[config.mk]
export PLATFORM = asap7
export DESIGN_NAME = systolic_operand_skewer
export DESIGN_NICKNAME = d
export VERILOG_FILES = /design/src/rtl/systolic_operand_skewer.sv
export SDC_FILE = /design/constraint.sdc
export NUM_CORES = 1
export LEC_CHECK = 0
export BUFFER_PORTS_ARGS = -buffer_cell BUFx2_ASAP7_75t_R
export CAP_MARGIN = 20
export CORE_UTILIZATION = 55
export CORNER = BC
export DETAILED_ROUTE_END_ITERATION = 8
export HOLD_SLACK_MARGIN = 5.0
export PLACE_DENSITY = 0.87
export SYNTH_ARGS = -nofsm -noshare
export SYNTH_HDL_FRONTEND = slang
export SYNTH_SLANG_ARGS = --single-unit
[constraint.sdc]
# times in ps, capacitances in fF
create_clock -name clk -period 178 [get_ports clk]
set_input_delay 17.8 -clock clk [delete_from_list [all_inputs] [get_ports clk]]
set_output_delay 17.8 -clock clk [all_outputs]
set_load 5 [all_outputs]
[src/rtl/systolic_operand_skewer.sv]
// ---------------------------------------------------------------------------
// systolic_operand_skewer
//
// Upstream feeder for the systolic MAC array. Collects one tile of ARR_SIZE
// K-slices (a horizontal and a vertical operand vector per slice), then
// replays the tile as diagonally skewed wavefronts so that row i and column j
// of the array see their operands delayed by i and j cycles respectively.
// The array mode captured with the first beat is held stable for the tile.
//
// Ports
//   clk         in   rising-edge clock
//   rst         in   asynchronous active-low reset
//   flush       in   synchronous abort: back to IDLE, partial tile dropped
//   in_valid    in   slice beat valid
//   in_ready    out  beat accepted when in_valid & in_ready (combinational)
//   h_slice_in  in   BW*N, element i = row-i operand for this slice
//   v_slice_in  in   BW*N, element j = column-j operand for this slice
//   mode_in     in   tile mode, sampled with beat 0
//   out_valid   out  skewed wavefront valid (2N-1 consecutive cycles)
//   h_skew_out  out  BW*N, to the array's horizontal input
//   v_skew_out  out  BW*N, to the array's vertical input
//   mode_out    out  to the array's mode input
//   tile_done   out  one-cycle pulse after the last wavefront
// ---------------------------------------------------------------------------
module systolic_operand_skewer #(
    parameter int ARR_SIZE      = 4,
    parameter int HORIZONTAL_BW = 16
) (
    input  logic                              clk,
    input  logic                              rst,
    input  logic                              flush,
    input  logic                              in_valid,
    output logic                              in_ready,
    input  logic [HORIZONTAL_BW*ARR_SIZE-1:0] h_slice_in,
    input  logic [HORIZONTAL_BW*ARR_SIZE-1:0] v_slice_in,
    input  logic                              mode_in,
    output logic                              out_valid,
    output logic [HORIZONTAL_BW*ARR_SIZE-1:0] h_skew_out,
    output logic [HORIZONTAL_BW*ARR_SIZE-1:0] v_skew_out,
    output logic                              mode_out,
    output logic                              tile_done
);

    localparam int N      = ARR_SIZE;
    localparam int BW     = HORIZONTAL_BW;
    localparam int VW     = N * BW;
    localparam int CNT_W  = $clog2(N + 1);
    localparam int WAVE_W = $clog2(2 * N);
    localparam int IDX_W  = (N > 1) ? $clog2(N) : 1;

    localparam logic [CNT_W-1:0]  LAST_BEAT = CNT_W'(N - 1);
    localparam logic [WAVE_W-1:0] LAST_WAVE = WAVE_W'(2 * N - 2);

    typedef enum logic [1:0] {
        ST_IDLE   = 2'd0,
        ST_LOAD   = 2'd1,
        ST_STREAM = 2'd2
    } state_e;

    state_e            state_q, state_d;
    logic [CNT_W-1:0]  cnt_q, cnt_d;
    logic [WAVE_W-1:0] wave_q, wave_d;
    logic [VW-1:0]     buf_h_q [N];
    logic [VW-1:0]     buf_h_d [N];
    logic [VW-1:0]     buf_v_q [N];
    logic [VW-1:0]     buf_v_d [N];
    logic              out_valid_q, out_valid_d;
    logic [VW-1:0]     h_out_q, h_out_d;
    logic [VW-1:0]     v_out_q, v_out_d;
    logic              mode_q, mode_d;
    logic              done_q, done_d;

    logic              accept_s;
    logic [WAVE_W-1:0] wave_sel_s;
    logic [VW-1:0]     wave_h_s;
    logic [VW-1:0]     wave_v_s;

    assign in_ready   = ((state_q == ST_IDLE) || (state_q == ST_LOAD)) && !flush;
    assign accept_s   = in_valid && in_ready;

    assign out_valid  = out_valid_q;
    assign h_skew_out = h_out_q;
    assign v_skew_out = v_out_q;
    assign mode_out   = mode_q;
    assign tile_done  = done_q;

    // Index of the wavefront to register on the coming edge: t=0 when the
    // last beat lands, otherwise the successor of the one on the outputs.
    // Wave 0 only needs slot 0, which is already in the buffer by then.
    always_comb begin
        if (state_q == ST_LOAD) begin
            wave_sel_s = '0;
        end else begin
            wave_sel_s = wave_q + WAVE_W'(1);
        end
    end

    // Build wavefront t: element e comes from slice t-e when that slice exists.
    always_comb begin
        int k;
        wave_h_s = '0;
        wave_v_s = '0;
        k        = 0;
        for (int e = 0; e < N; e++) begin
            k = int'(wave_sel_s) - e;
            if ((k >= 0) && (k < N)) begin
                wave_h_s[e*BW +: BW] = buf_h_q[IDX_W'(k)][e*BW +: BW];
                wave_v_s[e*BW +: BW] = buf_v_q[IDX_W'(k)][e*BW +: BW];
            end else begin
                wave_h_s[e*BW +: BW] = {BW{1'b0}};
                wave_v_s[e*BW +: BW] = {BW{1'b0}};
            end
        end
    end

    // Next-state logic for the load/stream sequencer and its registered outputs.
    always_comb begin
        state_d     = state_q;
        cnt_d       = cnt_q;
        wave_d      = wave_q;
        buf_h_d     = buf_h_q;
        buf_v_d     = buf_v_q;
        out_valid_d = out_valid_q;
        h_out_d     = h_out_q;
        v_out_d     = v_out_q;
        mode_d      = mode_q;
        done_d      = 1'b0;

        if (flush) begin
            // Abort: the buffer contents become stale but are simply
            // overwritten by the next tile; the mode is kept on purpose.
            state_d     = ST_IDLE;
            cnt_d       = '0;
            wave_d      = '0;
            out_valid_d = 1'b0;
            h_out_d     = '0;
            v_out_d     = '0;
        end else begin
            case (state_q)
                ST_IDLE: begin
                    if (accept_s) begin
                        buf_h_d[0] = h_slice_in;
                        buf_v_d[0] = v_slice_in;
                        mode_d     = mode_in;
                        cnt_d      = CNT_W'(1);
                        state_d    = ST_LOAD;
                    end else begin
                        state_d = ST_IDLE;
                    end
                end
                ST_LOAD: begin
                    if (accept_s) begin
                        buf_h_d[IDX_W'(cnt_q)] = h_slice_in;
                        buf_v_d[IDX_W'(cnt_q)] = v_slice_in;
                        if (cnt_q == LAST_BEAT) begin
                            cnt_d       = '0;
                            wave_d      = '0;
                            state_d     = ST_STREAM;
                            out_valid_d = 1'b1;
                            h_out_d     = wave_h_s;
                            v_out_d     = wave_v_s;
                        end else begin
                            cnt_d = cnt_q + CNT_W'(1);
                        end
                    end else begin
                        state_d = ST_LOAD;
                    end
                end
                ST_STREAM: begin
                    if (wave_q == LAST_WAVE) begin
                        wave_d      = '0;
                        state_d     = ST_IDLE;
                        out_valid_d = 1'b0;
                        h_out_d     = '0;
                        v_out_d     = '0;
                        done_d      = 1'b1;
                    end else begin
                        wave_d  = wave_sel_s;
                        h_out_d = wave_h_s;
                        v_out_d = wave_v_s;
                    end
                end
                default: begin
                    state_d     = ST_IDLE;
                    cnt_d       = '0;
                    wave_d      = '0;
                    out_valid_d = 1'b0;
                    h_out_d     = '0;
                    v_out_d     = '0;
                end
            endcase
        end
    end

    // State, buffer and output registers; everything clears on reset.
    always_ff @(posedge clk or negedge rst) begin
        if (!rst) begin
            state_q     <= ST_IDLE;
            cnt_q       <= '0;
            wave_q      <= '0;
            out_valid_q <= 1'b0;
            h_out_q     <= '0;
            v_out_q     <= '0;
            mode_q      <= 1'b0;
            done_q      <= 1'b0;
            for (int s = 0; s < N; s++) begin
                buf_h_q[s] <= '0;
                buf_v_q[s] <= '0;
            end
        end else begin
            state_q     <= state_d;
            cnt_q       <= cnt_d;
            wave_q      <= wave_d;
            out_valid_q <= out_valid_d;
            h_out_q     <= h_out_d;
            v_out_q     <= v_out_d;
            mode_q      <= mode_d;
            done_q      <= done_d;
            for (int s = 0; s < N; s++) begin
                buf_h_q[s] <= buf_h_d[s];
                buf_v_q[s] <= buf_v_d[s];
            end
        end
    end

endmodule

==> impl_metrics.ini, run 1 <==
[global_route]
grt_pass1_wl_um = 18800
grt_pass1_vias = 33100
grt_max_degree = 69
grt.overflow.total = 0
track_usage = 0.158

[cells_and_area]
fin_nets = 4722
drive_gt1_frac = 0.427
synthToLayoutAreaGrowth_pct = 39.6
final_util = 0.776
n_antenna_cell = 0

[cts]
clkLatencyLatePin_ps = 76
cts_root_buf = BUFx8
numCtsBuffers = 35
cts_max_path_buffers = 3
clock_sinks = 651
h-tree-depth = 2
clkTransAtPathRegs_ps = 17
cts_tree = built

[floorplan]
die_y_um = 30.6
rows = 105
die_area_sq_um = 938
coreArea_sq_um = 810
io_pins = 265
die_w_um = 30.6
initial_utilization = 0.556

[synthesis]
yosys_most_used_dff = DFFASRHQNx1
post-synth-top-area-cell = DFFASRHQNx1
synth_top_area_share = 0.548
yosys.cell_count.top_type = DFFASRHQNx1
async_reset_ff_frac = 1.00
synth_seq_cells = 651
ys_top_cells_by_area = DFFASRHQNx1 55%, AO21x1 11%, NOR2x1 10%
ys_seq_area_frac = 0.548
synth_area_sq_um = 450
yosysUniqueCellTypes = 37
synth_cells = 2846
syn_avg_cell_area_sq_um = 0.158
yosys-top-cells-count = 651 x DFFASRHQNx1, 552 x AO21x1, 513 x NOR2x1
yosys_warnings = 1

[timing]
slew_headroom = 0.558
setup_ws_ps = -68.4
fmaxAchievable_mhz = 4060
finalSetupTns_ps = -26027
finalClockSkew_ps = 10.2
fin_crit_sh = 1.38
rsz0062_at_grt = yes
tightest_slew_ps = 141
setup_violations = 645
min_period_ps = 246
finalMaxSlewViolations = 0
hold_violations = 0

[routing]
firstDrtPassIters = 5
drc = 0
drtAntennaViolNets = 0
routed_wl_um = 14100
wl_m2_um = 3660
wl_m4_um = 2360
dr_wl_m3_um = 7480
routedWlPerCell_um = 2.89
drt_iter0_drc = 1212
vias = 38100
via_per_inst = 7.81

[setup_path]
crit_path_end_kind = flip-flop
critPathKind = flip-flop to flip-flop
worstRegToRegCells = 7
critPathSlowestCell = DFFASRHQNx1
reg2reg_from = wave_q[0]
critPathLaunchType = flip-flop
rr_endpoint = v_skew_out[33]
critPathMaxFanout = 29
crit_arrival_ps = 302
slowest_delay_ps = 50
reg2reg_slack_ps = -68
cp_cell_sequence = BUFx3 > XOR2x2 > BUFx6f > AND2x4 > BUFx12f > OA211x2 > OAI22x1
required_ps = 233
critical_path.startpoint = wave_q[0]

[power_and_ir_drop]
p_sw_frac = 0.314
p_switching_w = 0.00464
power.density_nw_per_um2 = 23500
intPower_w = 0.0101
power_frac_comb = 0.258
seqPwrFrac = 0.458
vdd_drop_max_mv = 11.5
clkPwrFrac = 0.284
p_leak_nw = 371

[placed_design]
dp_hpwl_um = 7190
io_buffers = 264
gp_congestion = 0.571

[hold_path]
hold_class = input port to async pin

[run_status]
status = finished with violations
violations = setup timing

[job]
drv_cap = 0
==> layer usage <==
metal | GRT usage | part of all wire | vias up
M6 | 0 | 0.00043 | 0
M3 | 0.351 | 0.53 | 4731
M1 | - | - | 12400
M4 | 0.0336 | 0.17 | 514
M2 | 0.351 | 0.26 | 20400
M7 | 0 | 0 | -
M5 | 0.0334 | 0.042 | 6
==> worst max-delay path by stage <==
stage,depth (start not counted),slack [ps],endpoint
final,7,-68,v_skew_out[33]
after CTS,7,-44,v_skew_out[37]
after global placement,6,-40,h_skew_out[44]
after detailed placement,6,-42,h_skew_out[44]
after floorplan,7,-20,v_skew_out[10]
after global routing,7,-64,v_skew_out[33]
==> per-stage QoR <==
stage | area [sq um] | hold slack (ps) | setup WS, ps | power [W] | cells
global placement | 527 | 21.0 | -40.1 | 0.00981 | 4029
global route | 629 | 3.88 | -64.0 | 0.0150 | 4877
finish | 629 | 7.95 | -68.4 | 0.0148 | 4877
floorplan | 501 | 0.897 | -19.6 | 0.00938 | 3496
CTS | 603 | 5.07 | -43.7 | 0.0143 | 4773
detailed placement | 527 | 21.3 | -42.1 | 0.00989 | 4029
==> cells by family after synthesis <==
group / count (synthesis) / synth area share
compound gates: 884 / 0.208
xor+xnor: 3 / 0.00110
buf+inv: 374 / 0.0607
flops: 651 / 0.548
other cells: 1 / 0.0000971
simple gates: 933 / 0.183
==> cell type report <==
cell class / count / area (sq um)
clock buffers: 49 / 13.2
clock inverters: 13 / 1.78
fillers: 2384 / 181
inverters: 144 / 6.47
multi-input cells: 1823 / 194
flip-flops and latches: 651 / 247
well taps: 263 / 7.67
tie cells: 651 / 28.5
repair buffers: 1283 / 130
==> critical path, delay by kind of cell, from the launching register on <==
| kind | cells | cell delay [ps] |
|---|---|---|
| buffers and inverters | 3 | 54 |
| AND/OR/NAND/NOR | 1 | 21 |
| AO/OA/AOI/OAI | 2 | 49 |
| XOR/XNOR | 1 | 26 |
| flip-flops | 1 | 50 |
==> timing repair <==
action                                 4_1_cts  5_1_grt
setup buffers                               31       54
pin swaps                                   34       73
cloned                                      33       55
setup endpoints to repair                  654      691
hold buffers                               618        2
gates resized for setup                    178      284
endpoints found under the hold margin     1174        2
==> cell usage in the layout, fill, tap and decap left out, types with 116 or more instances in the layout <==
cell type    synthesis  layout
NOR2x1             513     242
NOR2x2               0     271
TIEHIx1              1     651
DFFASRHQNx1        651     651
BUFx2              111     889
OR3x1              134     134
BUFx3               79     116
AO21x1             552     549
BUFx6f              29     130
OR2x2              129     129
BUFx12f              3     122
INVx1              139     138
==> power by group through the flow <==
stage	Clock [W]	Sequential (W)	Combinational, W
2_1_floorplan	0	0.00669	0.00269
3_3_place_gp	0	0.00676	0.00305
3_5_place_dp	0	0.00678	0.00311
4_1_cts	0.00415	0.00669	0.00351
5_1_grt	0.00432	0.00679	0.00393
6_report	0.00421	0.00677	0.00381
==> state kept, by name (all words and copies together), names as in the netlist, 2 cells and up <==
| name | cells |
|---|---|
| buf_h_q | 256 |
| buf_v_q | 256 |
| cnt_q | 3 |
| h_skew_out | 64 |
| state_q | 2 |
| v_skew_out | 64 |
| wave_q | 3 |
Power figures use the tool's default switching activity.
==> inputs of run 2 (changes only) <==
- PLACE_DENSITY: 0.87 -> default
- PLACE_DENSITY_LB_ADDON: default -> 0.05
==> impl_metrics.ini, run 2 (same netlist as run 1, synthesis figures left out) <==
[cells_and_area]
synthToLayoutAreaGrowth_pct = 40.4
final_cells = 4840
fillers = 3473
layout_commonest_cell = BUFx2
fin_nets = 4687
largestRegisters = buf_h_q: 256 flops, buf_v_q: 256 flops
drive_gt1_frac = 0.437
layout_common_cells = 855 x BUFx2, 651 x DFFASRHQNx1, 651 x TIEHIx1, 549 x AO21x1, 338 x NOR2x2
n_antenna_cell = 0

[global_route]
grt.overflow.total = 0
grt_max_degree = 77
grt_pass1_vias = 32600
grt_pass1_wl_um = 18000
use_m4 = 0.0277
track_usage = 0.149
grtUsagem2 = 0.348
busiest_layer = M2
use_m3 = 0.332

[setup_path]
critPathLaunchType = flip-flop
cp.buffers_inverters = 2
cpLargestDelayFamily = compound AO/OA/AOI/OAI gates
slowest_delay_ps = 44
critPathMaxFanout = 20
critPathKind = flip-flop to flip-flop
critPathSlowestCell = DFFASRHQNx1
crit_arrival_ps = 292
crit_path_end_kind = flip-flop
required_ps = 232
cp_cell_sequence = BUFx3 > XNOR2x2 > AO21x2 > BUFx12f > OR3x1 > OA211x2 > OAI22x1

[routing]
firstDrtPassIters = 5
routed_wl_um = 12100
vias = 35200
routedWlPerCell_um = 2.51
drt_iter0_drc = 908
drtAntennaViolNets = 0
via_per_inst = 7.27
drc = 0

[placed_design]
io_buffers = 264
dp_hpwl_um = 7150
placed_cells = 4030
gp_congestion = 0.563

[timing]
fmaxAchievable_mhz = 4200
min_period_ps = 238
tightest_slew_ps = 151
rsz0062_at_grt = yes
hold_violations = 0
setup_violations = 648
finalMaxSlewViolations = 0
finalSetupTns_ps = -24122
setup_ws_ps = -60.1
whs_ps = 7.99
slew_headroom = 0.529
fin_crit_sh = 1.34
finalClockSkew_ps = 7.51

[floorplan]
io_pins = 265
die_area_sq_um = 938
coreArea_sq_um = 810
initial_utilization = 0.556
rows = 105
die_y_um = 30.6
die_w_um = 30.6

[cts]
cts_max_path_buffers = 3
numCtsBuffers = 36
cts_root_buf = BUFx8
h-tree-depth = 2
clock_sinks = 651
cts_tree = built
clkLatencyLatePin_ps = 72
clkTransAtPathRegs_ps = 19

[hold_path]
hold_class = input port to flip-flop

[power_and_ir_drop]
p_leak_nw = 379
power_w = 0.0145
power.density_nw_per_um2 = 23000
vdd_drop_max_mv = 9.88

[run_status]
violations = setup timing
status = finished with violations

[job]
drv_cap = 0
-- run 2: cell count changes in the layout (fill, tap and decap cells not counted), sizes merged --
| cell | before | now |
|---|---|---|
| OA21 | 4 | 5 |
| CKINVDC | 2 | 0 |
| BUF | 1332 | 1303 |
| INV | 155 | 150 |
| AO21 | 554 | 552 |
-- run 2: report_power, final --
part           switching (W)  internal, W
Sequential          0.000954      0.00577
Clock                0.00194      0.00216
Combinational        0.00147      0.00226
-- run 2: layout make-up --
cell class                      count  area [sq um]  area share
Inverter                          144          6.44      0.0102
Sequential cell                   651           247       0.390
Timing Repair Buffer             1248           132       0.209
Multi-Input combinational cell   1822           197       0.311
Clock buffer                       55          13.8      0.0218
Tie cell                          651          28.5      0.0450
Clock inverter                      6         0.496    0.000784
Tap cell                          263          7.67      0.0121
-- run 2: repair_timing --
action / 4_1_cts / 5_1_grt
pin swaps: 93 / 59
hold buffers: 580 / 3
setup buffers: 43 / 44
setup endpoints to repair: 650 / 678
endpoints found under the hold margin: 791 / 5
gates cloned: 58 / 34
resized for setup: 341 / 194
-- run 2: tightest hold or removal path: cells and delay by family --
family	cells	cell delay, ps
AOI/OAI and AO/OA	1	15
buffers and inverters	5	62
-- run 2: metal layers --
layer / wire length (um) / vias to the layer above
M1: - / 12300
M2: 3850 / 19700
M3: 6490 / 2875
M4: 1560 / 275
M5: 256 / 0
M6: 0 / 0
M7: 0 / -
-- run 2: metrics by stage --
step                      cell area, sq um  setup slack (ps)   util
after floorplan                        501             -19.6      -
after global placement                 528             -41.2  0.652
after detailed placement               528             -44.4  0.652
after CTS                              616             -45.4  0.760
after global routing                   632             -61.9  0.781
final                                  632             -60.1  0.781
-- run 2: path summary, 6_finish.rpt --
check                                from              to  slack [ps]  depth (start not counted)
min                         h_slice_in[0]      buf_h_q[0]           8                          6
min reg2reg                v_skew_out[41]  v_skew_out[41]          39                          1
max in group asynchronous             rst    buf_h_q[223]          54                          7
min in group asynchronous             rst     buf_v_q[97]          16                          5
max                             wave_q[0]  h_skew_out[10]         -60                          7
max reg2reg                     wave_q[0]  h_skew_out[10]         -60                          7
==> inputs of run 3 (changes only) <==
- CORE_UTILIZATION: 55 -> 35
==> impl_metrics.ini, run 3 (same netlist as run 1, synthesis figures left out) <==
[run_status]
status = finished with violations
violations = setup timing

[setup_path]
required_ps = 247
crit_path_end_kind = flip-flop
crit_arrival_ps = 296
critPathMaxFanout = 16
critPathLaunchType = flip-flop
critPathKind = flip-flop to flip-flop

[routing]
drc = 0
drtAntennaViolNets = 0
routedWlPerCell_um = 2.55
dr_wl_m3_um = 6270
vias = 34300
wl_m2_um = 5230
drt_iter0_drc = 716
via_per_inst = 6.93
routed_wl_um = 12600
wl_m4_um = 844
firstDrtPassIters = 4

[floorplan]
die_w_um = 37.9
initial_utilization = 0.353
io_pins = 265
die_area_sq_um = 1430
coreArea_sq_um = 1280
die_y_um = 37.9
rows = 132

[timing]
finalSetupTns_ps = -20287
setup_ws_ps = -48.7
min_period_ps = 227
fin_crit_sh = 1.27
tightest_slew_ps = 168
fmaxAchievable_mhz = 4410
slew_headroom = 0.475
whs_ps = 14.7
rsz0062_at_grt = yes
hold_violations = 0
finalClockSkew_ps = 7.35
setup_violations = 652
finalMaxSlewViolations = 0

[global_route]
grt.overflow.total = 0
track_usage = 0.102
grt_max_degree = 69
grt_pass1_vias = 32000
grt_pass1_wl_um = 18700

[cts]
h-tree-depth = 2
clock_sinks = 651
cts_root_buf = BUFx8
numCtsBuffers = 38
clkLatencyLatePin_ps = 76
cts_tree = built
cts_max_path_buffers = 3
clkTransAtPathRegs_ps = 18

[placed_design]
io_buffers = 264
gp_congestion = 0.559
dp_hpwl_um = 8330
placed_cells = 4146

[hold_path]
hold_class = input port to flip-flop

[power_and_ir_drop]
p_leak_nw = 346
p_sw_frac = 0.294
power.density_nw_per_um2 = 24100
intPower_w = 0.0105
p_switching_w = 0.00437
power_frac_comb = 0.243
vdd_drop_max_mv = 9.15
power_w = 0.0149
clkPwrFrac = 0.309
seqPwrFrac = 0.448

[cells_and_area]
layout_commonest_cell = BUFx2
fin_nets = 4719
n_antenna_cell = 0
final_cells = 4946
final_util = 0.484
synthToLayoutAreaGrowth_pct = 37.0
largestRegisters = buf_h_q: 256 flops, buf_v_q: 256 flops
layout_common_cells = 927 x BUFx2, 651 x DFFASRHQNx1, 651 x TIEHIx1, 548 x AO21x1, 265 x NOR2x1
drive_gt1_frac = 0.423
fillers = 6454

[job]
drv_cap = 0
## run 3: changes by cell type in the layout (fill, tap and decap cells not counted), moves of 19 or more
cell and delta:
BUFx6f +19, NOR2x2 -90, BUFx2 +72, NOR2x1 +90, BUFx12f -89, BUFx3 +37
## run 3: per-stage QoR
stage	setup slack, ps	cell area [sq um]
CTS	-40.6	607
global route	-52.7	617
detailed placement	-42.7	534
floorplan	-19.6	501
finish	-48.7	617
global placement	-41.3	534
## run 3: final timing paths
kind                       slack (ps)  cells after the start        endpoint           start
setup reg to reg                  -49                      8      buf_v_q[5]      state_q[1]
setup / recovery                  -49                      8      buf_v_q[5]      state_q[1]
max in group asynchronous          69                      8      buf_v_q[6]             rst
min in group asynchronous          29                      7    buf_h_q[200]             rst
hold reg to reg                    39                      1  h_skew_out[15]  h_skew_out[15]
hold / removal                     15                      7    buf_v_q[136]   v_slice_in[8]
## run 3: layout make-up
class | instances | area (sq um) | share of cell area
clock buffers | 63 | 16.2 | 0.0262
clock inverters | 6 | 0.496 | 0.000803
repair buffers | 1279 | 118 | 0.191
flip-flops and latches | 651 | 247 | 0.400
inverters | 144 | 6.47 | 0.0105
tie cells | 651 | 28.5 | 0.0461
well taps | 331 | 9.65 | 0.0156
multi-input cells | 1821 | 191 | 0.310
## run 3: repair_timing
action,4_1_cts,5_1_grt
cloned,17,20
hold endpoints to repair,1175,0
endpoints found under the setup margin,739,746
pin swaps,27,22
hold buffers,658,0
setup buffers,16,22
gates resized for setup,102,113
## run 3: power by group through the flow
stage | combinational (W) | sequential (W) | clock, W
finish | 0.00362 | 0.00667 | 0.00460
floorplan | 0.00269 | 0.00669 | 0
CTS | 0.00357 | 0.00667 | 0.00467
global route | 0.00378 | 0.00672 | 0.00483
detailed placement | 0.00315 | 0.00678 | 0
global placement | 0.00312 | 0.00676 | 0
## run 3: critical path: stages (launching register included)
cell and delay [ps]:
DFFASRHQNx1 45, BUFx6f 17, BUFx6f 13, AND2x4 14, AND4x2 39, BUFx12f 20, BUFx6f 24, NOR2x1 11
AO21x1 17
## run 3: routing by layer
metal,GRT usage,up-vias,part of all wire
M1,-,12400,-
M2,0.255,20000,0.42
M3,0.214,1636,0.50
M4,0.0151,229,0.067
M5,0.0154,0,0.020
M6,0,0,0
M7,0,-,0
